**src/rtl/joystick_direction_ctrl_pkg.sv**
```systemverilog
// -----------------------------------------------------------------------------
// joystick_direction_ctrl_pkg
// Shared direction/request encoding for the joystick front end and game_logic.
//   dirT : 2-bit committed direction (UP=0, RIGHT=1, DOWN=2, LEFT=3)
//   reqT : 3-bit request, either {1'b0, dir} or REQ_NONE (3'b100)
// Axis comparator pairs are read as {one, two}.
// -----------------------------------------------------------------------------
package joystick_direction_ctrl_pkg;

    typedef logic [1:0] dirT;
    typedef logic [2:0] reqT;

    localparam dirT DIR_UP    = 2'd0;
    localparam dirT DIR_RIGHT = 2'd1;
    localparam dirT DIR_DOWN  = 2'd2;
    localparam dirT DIR_LEFT  = 2'd3;

    localparam reqT REQ_NONE  = 3'b100;

    // Comparator pair patterns, {one, two}; 2'b01 is invalid and reads as centre.
    localparam logic [1:0] AXIS_NEG    = 2'b00;
    localparam logic [1:0] AXIS_CENTRE = 2'b10;
    localparam logic [1:0] AXIS_POS    = 2'b11;

    // Opposite directions differ only in the upper bit.
    function automatic dirT reverseDir(input dirT d);
        return d ^ 2'b10;
    endfunction

    // RIGHT and LEFT are the odd codes.
    function automatic logic isHorizontal(input dirT d);
        return d[0];
    endfunction

    function automatic reqT dirReq(input dirT d);
        return {1'b0, d};
    endfunction

endpackage

```
**src/rtl/joystick_direction_ctrl_debounce.sv**
```systemverilog
// -----------------------------------------------------------------------------
// joystick_direction_ctrl_debounce
// Two-stage synchroniser for the asynchronous comparator inputs plus a
// stability filter for the decoded request.
//   clk, reset      : clock, synchronous active-high reset
//   asyncIn         : raw comparator bits (SYNC_W wide)
//   syncOut         : asyncIn after two flops
//   rawReq          : decoded request from the parent (REQ_W wide)
//   stableReq       : request that has been constant for DEBOUNCE_CYCLES cycles
//   stableChanged   : 1-cycle strobe, high in the cycle stableReq takes a new value
// -----------------------------------------------------------------------------
module joystick_direction_ctrl_debounce #(
    parameter int                 SYNC_W          = 4,
    parameter logic [SYNC_W-1:0]  SYNC_INIT       = '0,
    parameter int                 REQ_W           = 3,
    parameter logic [REQ_W-1:0]   REQ_INIT        = '0,
    parameter int                 DEBOUNCE_CYCLES = 250000,
    parameter int                 CNT_W           = 18
) (
    input  logic              clk,
    input  logic              reset,
    input  logic [SYNC_W-1:0] asyncIn,
    output logic [SYNC_W-1:0] syncOut,
    input  logic [REQ_W-1:0]  rawReq,
    output logic [REQ_W-1:0]  stableReq,
    output logic              stableChanged
);

    localparam logic [CNT_W-1:0] CNT_MAX = CNT_W'(DEBOUNCE_CYCLES - 1);

    logic [SYNC_W-1:0] syncMeta;
    logic [SYNC_W-1:0] syncStage;
    logic [REQ_W-1:0]  prevReq;
    logic [CNT_W-1:0]  cnt;
    logic [CNT_W-1:0]  cntNext;
    logic              load;

    assign syncOut = syncStage;

    // NOTE: every signal assigned in always_comb gets a default first, otherwise
    // a path that skips the assignment infers a latch.
    always_comb begin
        cntNext = cnt;
        if (rawReq != prevReq) begin
            cntNext = '0;
        end else if (cnt != CNT_MAX) begin
            cntNext = cnt + 1'b1;
        end
    end

    // stableReq is (re)loaded in the same edge the counter reaches its ceiling.
    assign load = (cntNext == CNT_MAX);

    // NOTE: sequential state uses non-blocking assignments so every flop samples
    // the pre-edge values, independent of statement order.
    always_ff @(posedge clk) begin
        if (reset) begin
            syncMeta      <= SYNC_INIT;
            syncStage     <= SYNC_INIT;
            prevReq       <= REQ_INIT;
            cnt           <= '0;
            stableReq     <= REQ_INIT;
            stableChanged <= 1'b0;
        end else begin
            syncMeta      <= asyncIn;
            syncStage     <= syncMeta;
            prevReq       <= rawReq;
            cnt           <= cntNext;
            stableChanged <= load && (rawReq != stableReq);
            if (load) begin
                stableReq <= rawReq;
            end
        end
    end

endmodule

```
**src/rtl/joystick_direction_ctrl.sv**
```systemverilog
// -----------------------------------------------------------------------------
// joystick_direction_ctrl
// Turns four joystick threshold comparators into a debounced, reversal-safe
// snake direction. One turn is held pending and committed on move_tick.
//   clk          : pixel clock
//   reset        : synchronous active-high reset
//   res_x_one/two: X low/high threshold comparators (async)
//   res_y_one/two: Y low/high threshold comparators (async)
//   move_tick    : 1-cycle step pulse from game_logic, consumes the pending turn
//   direction    : committed direction (UP=0, RIGHT=1, DOWN=2, LEFT=3)
//   dir_pending  : a legal turn is waiting for the next move_tick
//   dir_changed  : 1-cycle pulse in the cycle direction takes a new value
// -----------------------------------------------------------------------------
module joystick_direction_ctrl
    import joystick_direction_ctrl_pkg::*;
#(
    parameter int  DEBOUNCE_CYCLES = 250000,
    parameter int  CNT_W           = 18,
    parameter dirT INIT_DIR        = DIR_RIGHT
) (
    input  logic       clk,
    input  logic       reset,
    input  logic       res_x_one,
    input  logic       res_x_two,
    input  logic       res_y_one,
    input  logic       res_y_two,
    input  logic       move_tick,
    output logic [1:0] direction,
    output logic       dir_pending,
    output logic       dir_changed
);

    logic [3:0] syncIn;
    logic [1:0] xAxis;
    logic [1:0] yAxis;
    reqT        xReq;
    reqT        yReq;
    reqT        rawReq;
    reqT        stableReq;
    logic       stableChanged;
    dirT        pendDir;
    dirT        curDir;
    dirT        reqDir;
    logic       commit;
    logic       accept;

    joystick_direction_ctrl_debounce #(
        .SYNC_W          (4),
        .SYNC_INIT       ({AXIS_CENTRE, AXIS_CENTRE}),
        .REQ_W           (3),
        .REQ_INIT        (REQ_NONE),
        .DEBOUNCE_CYCLES (DEBOUNCE_CYCLES),
        .CNT_W           (CNT_W)
    ) debounce (
        .clk           (clk),
        .reset         (reset),
        .asyncIn       ({res_x_one, res_x_two, res_y_one, res_y_two}),
        .syncOut       (syncIn),
        .rawReq        (rawReq),
        .stableReq     (stableReq),
        .stableChanged (stableChanged)
    );

    assign xAxis = syncIn[3:2];
    assign yAxis = syncIn[1:0];

    // Per-axis decode; centre and the invalid pattern both yield no request.
    always_comb begin
        xReq = REQ_NONE;
        yReq = REQ_NONE;
        if (xAxis == AXIS_POS)      xReq = dirReq(DIR_RIGHT);
        else if (xAxis == AXIS_NEG) xReq = dirReq(DIR_LEFT);
        if (yAxis == AXIS_POS)      yReq = dirReq(DIR_UP);
        else if (yAxis == AXIS_NEG) yReq = dirReq(DIR_DOWN);
    end

    // With a diagonal stick the axis perpendicular to travel is the only one
    // that can be a turn, so it takes priority.
    always_comb begin
        rawReq = yReq;
        if (xReq != REQ_NONE && yReq != REQ_NONE) begin
            rawReq = isHorizontal(direction) ? yReq : xReq;
        end else if (xReq != REQ_NONE) begin
            rawReq = xReq;
        end
    end

    // A commit and an acceptance may coincide; the new request is then judged
    // against the direction that is being committed in this same edge.
    assign commit = move_tick && dir_pending;
    assign curDir = commit ? pendDir : direction;
    assign reqDir = stableReq[1:0];
    assign accept = stableChanged && (stableReq != REQ_NONE)
                 && (reqDir != curDir) && (reqDir != reverseDir(curDir));

    // NOTE: pendDir is only meaningful while dir_pending is set, but it is reset
    // anyway so the register never carries X into curDir.
    always_ff @(posedge clk) begin
        if (reset) begin
            direction   <= INIT_DIR;
            pendDir     <= INIT_DIR;
            dir_pending <= 1'b0;
            dir_changed <= 1'b0;
        end else begin
            dir_changed <= commit;
            if (commit) begin
                direction <= pendDir;
            end
            if (accept) begin
                pendDir     <= reqDir;
                dir_pending <= 1'b1;
            end else if (commit) begin
                dir_pending <= 1'b0;
            end
        end
    end

endmodule

```
**config.mk**
```make
export PLATFORM = ihp-sg13g2
export DESIGN_NAME = joystick_direction_ctrl
export DESIGN_NICKNAME = d
export VERILOG_FILES = /design/src/rtl/joystick_direction_ctrl_pkg.sv /design/src/rtl/joystick_direction_ctrl_debounce.sv /design/src/rtl/joystick_direction_ctrl.sv
export SDC_FILE = /design/constraint.sdc
export NUM_CORES = 1
export LEC_CHECK = 0
export BUFFER_PORTS_ARGS = -buffer_cell sg13g2_buf_2
export CAP_MARGIN = 10
export CORE_MARGIN = 24
export CORE_UTILIZATION = 59
export DETAILED_ROUTE_END_ITERATION = 8
export GPL_ROUTABILITY_DRIVEN = 0
export PLACE_DENSITY = 0.81
export SLEW_MARGIN = 20
export SYNTH_ARGS = -nofsm -noshare
export SYNTH_HDL_FRONTEND = slang
export SYNTH_SLANG_ARGS = --single-unit
export TNS_END_PERCENT = 20
```
**constraint.sdc**
```tcl
create_clock -name clk -period 1.9 [get_ports clk]
set_clock_uncertainty 0.05 [all_clocks]
set_input_delay 0.19 -clock clk [delete_from_list [all_inputs] [get_ports clk]]
set_output_delay 0.19 -clock clk [all_outputs]
set_load 0.02 [all_outputs]
```
# After elaboration in Yosys (flattened, before gate mapping)

Cells that the tools add are included.

Flip-flop bits (word level): 39
Bits of input ports: 7
Output and inout port bits: 4
Word-level logic and storage cells: 44

$add $sub $neg: 1
Equality and inequality tests: 11
Mux-type cells: 12
Bitwise gates (word level): 1
Reduce and logical (&&, ||, !) cells: 9

Operator list:

| cell                                           | number |
|---|---|
| 2-to-1 mux 18 bit                              | 2 |
| 2-to-1 mux 3 bit                               | 7 |
| adder 18 x 1 -> 18 bit (second input constant) | 1 |
| == test 18 bit (second input constant)         | 1 |
| != test 18 bit (second input constant)         | 1 |
| != test 3 bit (second input constant)          | 3 |
| logical AND 1 bit                              | 6 |
| != test 3 bit                                  | 2 |
| == test 2 bit (second input constant)          | 2 |
| logical NOT 2 bit                              | 2 |
| != test 2 bit                                  | 2 |
| 2-to-1 mux 1 bit                               | 2 |
| 2-to-1 mux 2 bit                               | 1 |
| nonzero test 2 bit                             | 1 |
| inverter 1 bit                                 | 1 |

# Depth between registers and ports, before layout

Gate-level depths: netlist of the first run.

Word-level depth: 10
Gate-level depth with buffers: 8
Mapped depth without buffers: 6

# Hierarchy

From an unflattened synthesis of the first run, not the netlist that was laid out.

Cells, all modules: 199
Area, all modules: 3554.4 um^2

By module, submodules not included:

| module                           | times used | cells an instance | area an instance (um^2) | sequential area each (um^2) |
|---|---|---|---|---|
| joystick_direction_ctrl_debounce | 1          | 150               | 2846.8                  | 1616.6 |
| joystick_direction_ctrl          | 1          | 49                | 707.6                   | 293.9 |

# Worst setup path before layout of the first run

No wires, ideal clock.

Path kind: reg2reg
From: register debounce.cnt[0]
To: register debounce.stableReq[1]
Library setup time: 0.118 ns
Data arrival time: 1.329 ns
Required time: 1.732 ns
Slack: 0.403 ns
Cell stages (with the launch flop): 9
Path buffers: 2
Clock period less this slack: 1.497 ns
Cells stage by stage: dfrbpq_1 and4_1 buf_8 nand4_1 buf_4 or3_1 a221oi_1 nand3_1 mux2_1

Cells in the longest elaborated chain, start to end: 4
Elaborated cells on any way between the ends: 5
Classes of those cells: add/sub: 1; eq/ne: 2; mux: 2

Ends and longest elaborated chain:

| item                                                     | RTL line                                                                       | source |
|---|---|---|
| start: declaration                                       | joystick_direction_ctrl_debounce.sv:34                                         | `logic [CNT_W-1:0] cnt;` |
| start signal: assignment                                 | joystick_direction_ctrl_debounce.sv:68                                         | `cnt <= cntNext;` |
| adder 18 x 1 -> 18 bit or != test 18 bit (tied branches) | joystick_direction_ctrl_debounce.sv:47, joystick_direction_ctrl_debounce.sv:46 |  |
| 2-to-1 mux 18 bit *                                      | joystick_direction_ctrl_debounce.sv:46                                         | `end else if (cnt != CNT_MAX) begin` |
| 2-to-1 mux 18 bit *                                      | joystick_direction_ctrl_debounce.sv:44                                         | `if (rawReq != prevReq) begin` |
| == test 18 bit *                                         | joystick_direction_ctrl_debounce.sv:52                                         | `assign load = (cntNext == CNT_MAX);` |
| end signal: assignment                                   | joystick_direction_ctrl_debounce.sv:71                                         | `stableReq <= rawReq;` |
| end: declaration                                         | joystick_direction_ctrl_debounce.sv:25                                         | `output logic [REQ_W-1:0] stableReq,` |

Every way passes the cells marked *; elsewhere a longest branch is shown, timed or not.
A chain may end at the register's enable or synchronous reset.

# Final worst setup path of the first run

From: register debounce.cnt[0]
To: register debounce.stableReq[0]

The elaborated chain is that of the path after synthesis.

==> impl_metrics.env, run 1 <==
export IMPL_status="finished clean"
export IMPL_tapCellCount=0
export IMPL_routedWlPerCell_microns=17.34
export IMPL_tns_ns=0
export IMPL_hold_path_cell_count=2
export IMPL_syn2layout_area_growth_pct=13.84
export IMPL_synth_flop_cell="dfrbpq_1"
export IMPL_path_clk_slew_ns=0.04
export IMPL_place_hpwl_mm=3.463
export IMPL_grt_max_degree=9
export IMPL_p_clk_frac=0.224
export IMPL_end_kind="flop"
export IMPL_worst_ep_required_time_ns=1.95
export IMPL_route_metal3_wl_mm=1.957
export IMPL_maxCapViolations=0
export IMPL_nets=260
export IMPL_cts_setup_buffers=0
export IMPL_num_antenna_cells=0
export IMPL_p_switching_uw=208.5
export IMPL_setup_viol=0
export IMPL_grt_pass1_wl_mm=7.639
export IMPL_period_share=0.8773
export IMPL_synth_seq_area_share=0.5519
export IMPL_ys_ff_latch=39
export IMPL_ir_worst_vdd_uv=2932
export IMPL_synthDistinctLibCells=28
export IMPL_dieArea_sq_um=15530
export IMPL_worstSetupStartpointType="flop"
export IMPL_grt_pass1_vias=1417
export IMPL_tritoncts="done"
export IMPL_path_class="reg -> reg"
export IMPL_final_area_sq_um=3941
export IMPL_drt_pass1_iter_count=4
export IMPL_slew_headroom=0.9098
export IMPL_via_per_inst=5.147
export IMPL_drc=0
export IMPL_slew_violations=0
export IMPL_drt_metal2_wl_mm=2.395
export IMPL_antenna_found_initial=0
export IMPL_seqPwrFrac=0.738
export IMPL_numCtsBuffers=9
export IMPL_gr_usage_all_layers=0.04348
export IMPL_pin_count=11
export IMPL_drv_fanout=0
export IMPL_cts_max_level=3
export IMPL_clock_sinks=39
export IMPL_p_leak_uw=0.1148
export IMPL_p_total_uw=1515
export IMPL_finalWirelength_mm=4.370
export IMPL_yosys_area_top_type="dfrbpq_1"
export IMPL_die_x_microns=124.6
export IMPL_route_antenna_remaining_nets=0
export IMPL_cts_hold_repair_buffers=0
export IMPL_start_util=0.6316
export IMPL_cts_root_buf="buf_4"
export IMPL_netlist_area_leader_share=0.5519
export IMPL_post_cts_resized=0
export IMPL_layout_drive_gt1_share=0.07937
export IMPL_netlist_top_cells_area="dfrbpq_1 55%, xnor2_1 4.6%, nor2_1 3.8%"
export IMPL_hold_class="in -> reg"
export IMPL_max_freq_ghz=0.5999
export IMPL_crit_arrival_ns=1.72
export IMPL_drt_iter0_markers=47
export IMPL_worstMarginPinSlew_ns=0.2263
export IMPL_power_density_nw_per_um2=384.5
export IMPL_syn_area_per_cell_sq_um=17.84
export IMPL_rows=19
export IMPL_hold_viol=0
export IMPL_via_count=1297
export IMPL_rsz0062_at_grt="false"
export IMPL_p_comb_frac=0.039
export IMPL_worstPathMaxFanout=7
export IMPL_ys_warn_count=1
export IMPL_grt_ovfl_total=0
export IMPL_highest_layer="Metal4"
export IMPL_dpl_cell_area_sq_um=3805
export IMPL_core_area_sq_um=5481
export IMPL_die_h_microns=124.6
export IMPL_portBuffers=10
export IMPL_cts_buffer_depth=2
export IMPL_period_minus_slack_ns=1.667
export IMPL_clock_latency_ns=0.22
export IMPL_p_int_uw=1307
export IMPL_rr_worst_depth=6
export IMPL_switching_share=0.1376
export IMPL_wl_metal4_microns=17
export IMPL_synth_area_sq_um=3462
export IMPL_synthCells=194
[worst paths after layout]
path	to	slack (ns)	from
worst max-delay path	debounce.stableReq[0]	0.23	debounce.cnt[0]
worst min-delay path	debounce.syncMeta[0]	0.07	res_y_two
worst max register to register	debounce.stableReq[0]	0.23	debounce.cnt[0]
worst min register to register	debounce.syncOut[0]	0.21	debounce.syncMeta[0]
[final cells by class]
type | count | area, sq um
multi-input cells | 139 | 1430
flip-flops and latches | 39 | 1911
clock buffers | 9 | 130.6
fillers | 251 | 1540
clock inverters | 1 | 5.443
repair buffers | 15 | 127.0
inverters | 10 | 54.43
tie cells | 39 | 283.0
[kinds of logic (layout without fill, tap and decap cells)]
group / count (synthesis) / after routing / share of synthesized area
simple gates: 92 / 92 / 0.2421
xor+xnor: 19 / 19 / 0.07967
other cells: 1 / 39 / 0.002096
flops: 39 / 39 / 0.5519
buf+inv: 15 / 35 / 0.03302
mux: 5 / 5 / 0.02621
compound gates: 23 / 23 / 0.06498
[Yosys cell counts (all sizes together), types with 5 or more instances]
cell type	count
or2	7
nor2	18
and2	7
mux2	5
inv	10
o21ai	6
xnor2	11
nand2	16
nor3	8
nor2b	11
buf	5
xor2	8
dfrbpq	39
and4	6
a21oi	13
nand3	5
[power groups by stage]
stage / clock, uW / sequential [uW] / combinational [uW]
after global routing: 388 / 1120 / 67.1
after floorplan: 0 / 1130 / 43.5
after global placement: 0 / 1130 / 57.3
after detailed placement: 0 / 1130 / 57.3
after CTS: 352 / 1120 / 57.5
final: 339 / 1120 / 58.5
[layer usage]
layer | global-route usage | vias up
Metal1 | - | 764
Metal4 | 0 | 0
Metal2 | 0.1088 | 525
Metal5 | 0 | -
Metal3 | 0.06951 | 8
[critical path: stages (launching register included)]
cell and delay (ns):
dfrbpq_1 0.25, and4_1 0.25, nand4_1 0.21, or3_1 0.20, a221oi_1 0.17, nand3_1 0.23, mux2_1 0.18
[state kept, by name (all words and copies together) (netlist names), 2 cells and up]
register,cells
pendDir,2
debounce.syncMeta,4
debounce.prevReq,3
direction,2
debounce.cnt,18
debounce.stableReq,3
debounce.syncOut,4
[per-stage QoR]
| step | hold WS [ns] | utilization | std cells | setup slack (ns) |
|---|---|---|---|---|
| finish | 0.07167 | 0.7190 | 252 | 0.2332 |
| global route | 0.05359 | 0.7190 | 252 | 0.1022 |
| CTS | 0.06281 | 0.7190 | 252 | 0.2367 |
| detailed placement | 0.2007 | 0.6941 | 242 | 0.2601 |
| global placement | 0.1984 | 0.6941 | 242 | 0.3282 |
| floorplan | 0.1964 | - | 232 | 0.4030 |
[cell usage in the layout, fill, tap and decap left out, drive strengths merged]
| master | Yosys | final |
|---|---|---|
| and3 | 3 | 3 |
| a21o | 1 | 1 |
| nor2b | 11 | 11 |
| or3 | 1 | 1 |
| a221oi | 2 | 2 |
| xnor2 | 11 | 11 |
| buf | 5 | 24 |
| nand4 | 4 | 4 |
| nor3 | 8 | 8 |
| nand2 | 16 | 16 |
| xor2 | 8 | 8 |
| nor2 | 18 | 18 |
| dfrbpq | 39 | 39 |
| and2 | 7 | 7 |
| a22oi | 1 | 1 |
| a21oi | 13 | 13 |
| inv | 10 | 11 |
| and4 | 6 | 6 |
| mux2 | 5 | 5 |
| nor4 | 2 | 2 |
| nand3 | 5 | 5 |
| or2 | 7 | 7 |
| tiehi | 1 | 39 |
| nand2b | 4 | 4 |
| o21ai | 6 | 6 |
No activity file was read; power rests on OpenSTA's default activity.
==> run 2, diff against run 1 <==
CORE_UTILIZATION = 45   (was 59)
PLACE_DENSITY = not set   (was 0.81)
REMOVE_ABC_BUFFERS = 1   (was not set)
==> run 2 against run 1 <==
Sequential power hardly changed. Hold slack worse by 0.0027 ns. Total power grew 0.47%. Final area unchanged.
==> impl_metrics.env, run 2 (same netlist as run 1, synthesis figures left out) <==
export IMPL_drv_fanout=0
export IMPL_place_hpwl_mm=3.383
export IMPL_worstReg2RegStart="debounce.cnt[0]"
export IMPL_p_int_uw=1307
export IMPL_worstPathMaxFanout=7
export IMPL_route_antenna_remaining_nets=0
export IMPL_setup_worst_path_start="debounce.cnt[0]"
export IMPL_cts_max_level=3
export IMPL_clock_latency_ns=0.22
export IMPL_setup_slack_ns=0.2465
export IMPL_cts_setup_buffers=0
export IMPL_dpl_worst_slack_ns=0.2598
export IMPL_routedWlPerCell_microns=17.79
export IMPL_portBuffers=10
export IMPL_crit_chain="and4_1, nand4_1, or3_1, a221oi_1, nand3_1, mux2_1"
export IMPL_gr_usage_all_layers=0.03686
export IMPL_drt_iter0_markers=60
export IMPL_top_usage_layer="Metal2"
export IMPL_setup_viol=0
export IMPL_rr_worst_depth=6
export IMPL_path_class="reg -> reg"
export IMPL_hold_slack_ns=0.06898
export IMPL_slew_headroom=0.9090
export IMPL_cts_buffer_depth=2
export IMPL_rows=22
export IMPL_drt_pass1_iter_count=4
export IMPL_top_register="debounce.cnt"
export IMPL_p_switching_uw=215.7
export IMPL_clock_sinks=39
export IMPL_via_count=1316
export IMPL_cts_hold_repair_buffers=0
export IMPL_seqPwrFrac=0.734
export IMPL_grt_pass1_vias=1308
export IMPL_num_antenna_cells=0
export IMPL_hold_class="in -> reg"
export IMPL_max_freq_ghz=0.6048
export IMPL_start_util=0.4765
export IMPL_slew_violations=0
export IMPL_post_cts_resized=0
export IMPL_reg2reg_slack_ns=0.25
export IMPL_slowest_delay_ns=0.24
export IMPL_power_density_nw_per_um2=386.3
export IMPL_stdcell_count=252
export IMPL_die_h_microns=135.7
export IMPL_grt_ovfl_total=0
export IMPL_hold_viol=0
export IMPL_crit_arrival_ns=1.71
export IMPL_switching_share=0.1417
export IMPL_final_cell_mix="39 x dfrbpq_1, 39 x tiehi, 18 x nor2_1"
export IMPL_path_clk_slew_ns=0.04
export IMPL_worst_ep_required_time_ns=1.96
export IMPL_nets=260
export IMPL_p_leak_uw=0.2201
export IMPL_grt_pass1_wl_mm=7.488
export IMPL_crit_end="debounce.stableReq[2]"
export IMPL_worstMarginPinSlew_ns=0.2282
export IMPL_numCtsBuffers=9
export IMPL_place_inst=242
export IMPL_tritoncts="done"
export IMPL_cts_root_buf="buf_4"
export IMPL_antenna_found_initial=0
export IMPL_die_x_microns=135.7
export IMPL_gr_usage_metal4=0
export IMPL_p_comb_frac=0.039
export IMPL_dieArea_sq_um=18420
export IMPL_ir_worst_vdd_uv=3240
export IMPL_grt_max_degree=9
export IMPL_drt_metal2_wl_mm=2.465
export IMPL_route_metal3_wl_mm=2.002
export IMPL_crit_cells=6
export IMPL_p_clk_frac=0.228
export IMPL_maxCapViolations=0
export IMPL_pin_count=11
export IMPL_tapCellCount=0
export IMPL_period_minus_slack_ns=1.654
export IMPL_core_area_sq_um=7265
export IMPL_via_per_inst=5.222
export IMPL_period_share=0.8703
export IMPL_tns_ns=0
export IMPL_rsz0062_at_grt="false"
export IMPL_reg2reg_to="debounce.stableReq[2]"
export IMPL_grtUsagemetal2=0.09669
export IMPL_fillerInstances=416
export IMPL_drc=0
export IMPL_status="finished clean"
export IMPL_critPathBufInv=0
export IMPL_cp_top_family="simple AND/OR/NAND/NOR gates"
export IMPL_layout_drive_gt1_share=0.07937
export IMPL_end_kind="flop"
export IMPL_wl_metal4_microns=14
export IMPL_finalWirelength_mm=4.482
export IMPL_syn2layout_area_growth_pct=13.84
export IMPL_worstSetupStartpointType="flop"
export IMPL_largest_register_ffs=18
export IMPL_use_metal3=0.05557
export IMPL_crit_slowest_cell="and4_1"
-- run 2: cell counts in the layout (fill, tap and decap cells not counted) --
No cell type changed its count.
-- run 2: how the worst min path moves through the flow --
| stage | start | end | slack [ns] | depth (start not counted) |
|---|---|---|---|---|
| floorplan | reset | dir_pending | 0.19 | 1 |
| global route | res_x_two | debounce.syncMeta[2] | 0.05 | 2 |
| global placement | debounce.syncMeta[2] | debounce.syncOut[2] | 0.20 | 1 |
| finish | res_y_two | debounce.syncMeta[0] | 0.07 | 2 |
| detailed placement | debounce.syncMeta[0] | debounce.syncOut[0] | 0.20 | 1 |
| CTS | res_y_two | debounce.syncMeta[0] | 0.06 | 2 |
-- run 2: power groups by stage --
stage                     clock (uW)  combinational [uW]  sequential [uW]
final                            347                59.0             1120
after global routing             395                67.3             1120
after CTS                        364                58.1             1120
after detailed placement           0                57.8             1130
after global placement             0                57.9             1130
after floorplan                    0                40.2             1130
-- run 2: final cells by class --
type / count / area (sq um) / share of cell area
clock buffer: 9 / 130.6 / 0.03315
multi-input combinational: 139 / 1430 / 0.3628
tie: 39 / 283.0 / 0.07182
sequential: 39 / 1911 / 0.4848
inverter: 10 / 54.43 / 0.01381
timing repair buffer: 15 / 127.0 / 0.03223
clock inverter: 1 / 5.443 / 0.001381
-- run 2: through the flow --
stage / util / cell area (sq um) / power, uW
floorplan: - / 3678 / 1168
global placement: 0.5237 / 3805 / 1187
detailed placement: 0.5237 / 3805 / 1187
CTS: 0.5425 / 3941 / 1539
global route: 0.5425 / 3941 / 1579
finish: 0.5425 / 3941 / 1523
-- run 2: metal layers --
layer	part of all wire	vias up
Metal2	0.55	545
Metal5	0	-
Metal3	0.45	8
Metal1	-	763
Metal4	0.0031	0
==> run 3, diff against run 2 <==
CTS_CLUSTER_SIZE = 8   (was not set)
MAX_ROUTING_LAYER = Metal4   (was not set)
SKIP_LAST_GASP = 1   (was not set)
==> run 3 against run 2 <==
Clock power about the same. Sequential power barely moved. Combinational power about the same. Non-clock buffer count is the same. Core utilization stayed put. First-iteration DRC count up 17%. Die area unchanged. Fmax hardly changed. Largest power group unchanged.
==> impl_metrics.env, run 3 (same netlist as run 1, synthesis figures left out) <==
export IMPL_drt_iter0_markers=70
export IMPL_start_util=0.4765
export IMPL_fillerInstances=416
export IMPL_route_antenna_remaining_nets=0
export IMPL_wl_metal4_microns=23
export IMPL_hold_path_cell_count=2
export IMPL_period_minus_slack_ns=1.653
export IMPL_post_cts_resized=0
export IMPL_via_per_inst=5.206
export IMPL_core_area_sq_um=7265
export IMPL_ir_worst_vdd_uv=3238
export IMPL_path_class="reg -> reg"
export IMPL_drc=0
export IMPL_cts_root_buf="buf_4"
export IMPL_hold_viol=0
export IMPL_grt_max_degree=9
export IMPL_portBuffers=10
export IMPL_holdCritStartpoint="res_y_two"
export IMPL_routedWlPerCell_microns=17.74
export IMPL_tapCellCount=0
export IMPL_grt_pass1_wl_mm=7.502
export IMPL_route_metal3_wl_mm=1.954
export IMPL_cts_buffer_depth=2
export IMPL_tns_ns=0
export IMPL_worst_ep_required_time_ns=1.95
export IMPL_rsz0062_at_grt="false"
export IMPL_tritoncts="done"
export IMPL_p_total_uw=1522
export IMPL_cts_hold_repair_buffers=0
export IMPL_clock_sinks=39
export IMPL_die_h_microns=135.7
export IMPL_largest_register_ffs=18
export IMPL_num_antenna_cells=0
export IMPL_dieArea_sq_um=18420
export IMPL_p_leak_uw=0.2201
export IMPL_period_share=0.8700
export IMPL_worstReg2RegStart="debounce.cnt[0]"
export IMPL_grt_pass1_vias=1321
export IMPL_slew_violations=0
export IMPL_highest_layer="Metal4"
export IMPL_status="finished clean"
export IMPL_drt_metal2_wl_mm=2.492
export IMPL_maxCapViolations=0
export IMPL_place_hpwl_mm=3.383
export IMPL_power_density_nw_per_um2=386.2
export IMPL_hold_class="in -> reg"
export IMPL_layout_drive_gt1_share=0.07937
export IMPL_nets=260
export IMPL_clock_latency_ns=0.22
export IMPL_antenna_found_initial=0
export IMPL_setup_viol=0
export IMPL_cts_setup_buffers=0
export IMPL_grt_ovfl_total=0
export IMPL_worstSetupStartpointType="flop"
export IMPL_top_register="debounce.cnt"
export IMPL_min_to="debounce.syncMeta[0]"
export IMPL_syn2layout_area_growth_pct=13.84
export IMPL_pin_count=11
export IMPL_drv_fanout=0
export IMPL_die_x_microns=135.7
export IMPL_reg2reg_to="debounce.stableReq[1]"
export IMPL_drt_pass1_iter_count=4
export IMPL_path_clk_slew_ns=0.04
export IMPL_worstPathMaxFanout=7
export IMPL_reg2reg_slack_ns=0.25
export IMPL_end_kind="flop"
export IMPL_rows=22
export IMPL_rr_worst_depth=6
export IMPL_slew_headroom=0.9069
export IMPL_finalWirelength_mm=4.471
export IMPL_cts_max_level=3
export IMPL_numCtsBuffers=9
export IMPL_gr_usage_all_layers=0.05119
export IMPL_max_freq_ghz=0.6049
export IMPL_via_count=1312
export IMPL_crit_arrival_ns=1.71
export IMPL_final_cell_mix="39 x dfrbpq_1, 39 x tiehi, 18 x nor2_1"
export IMPL_worstMarginPinSlew_ns=0.2335
-- run 3: cell counts in the layout (fill, tap and decap cells not counted) --
No cell type changed its count.
-- run 3: routing by layer --
metal	up-vias	track usage
Metal1	763	-
Metal2	541	0.09669
Metal3	8	0.05557
Metal4	0	0
Metal5	-	-
-- run 3: cell type report --
type	instances	area [sq um]	share of cell area
tie	39	283.0	0.07182
inverter	10	54.43	0.01381
timing repair buffer	15	127.0	0.03223
clock inverter	1	5.443	0.001381
multi-input combinational	139	1430	0.3628
sequential	39	1911	0.4848
clock buffer	9	130.6	0.03315
-- run 3: worst max path at each step --
stage | from | endpoint | slack (ns) | cells after the start
2_1_floorplan | debounce.cnt[0] | debounce.stableReq[0] | 0.30 | 6
3_3_place_gp | debounce.cnt[0] | debounce.stableReq[0] | 0.32 | 6
3_5_place_dp | debounce.cnt[0] | debounce.stableReq[1] | 0.26 | 6
4_1_cts | debounce.cnt[0] | debounce.stableReq[1] | 0.25 | 6
5_1_grt | debounce.cnt[0] | debounce.stableReq[2] | 0.07 | 6
6_report | debounce.cnt[0] | debounce.stableReq[1] | 0.25 | 6
-- run 3: worst max-delay path: stages (launching register included) --
cell	delay, ns
dfrbpq_1	0.23
and4_1	0.24
nand4_1	0.24
or3_1	0.21
a221oi_1	0.16
nand3_1	0.23
mux2_1	0.18
-- run 3: through the flow --
| stage | hold slack [ns] | cell area (sq um) | util | cells | setup slack (ns) |
|---|---|---|---|---|---|
| final | 0.06910 | 3941 | 0.5425 | 252 | 0.2470 |
| after global routing | 0.05077 | 3941 | 0.5425 | 252 | 0.06742 |
| after CTS | 0.05886 | 3941 | 0.5425 | 252 | 0.2451 |
| after detailed placement | 0.2037 | 3805 | 0.5237 | 242 | 0.2598 |
| after global placement | 0.1978 | 3805 | 0.5237 | 242 | 0.3245 |
| after floorplan | 0.1927 | 3678 | - | 227 | 0.2971 |
-- run 3: report_power, final --
group,internal (uW),switching [uW]
Combinational,22.3,36.5
Sequential,1110,7.40
Clock,175,171
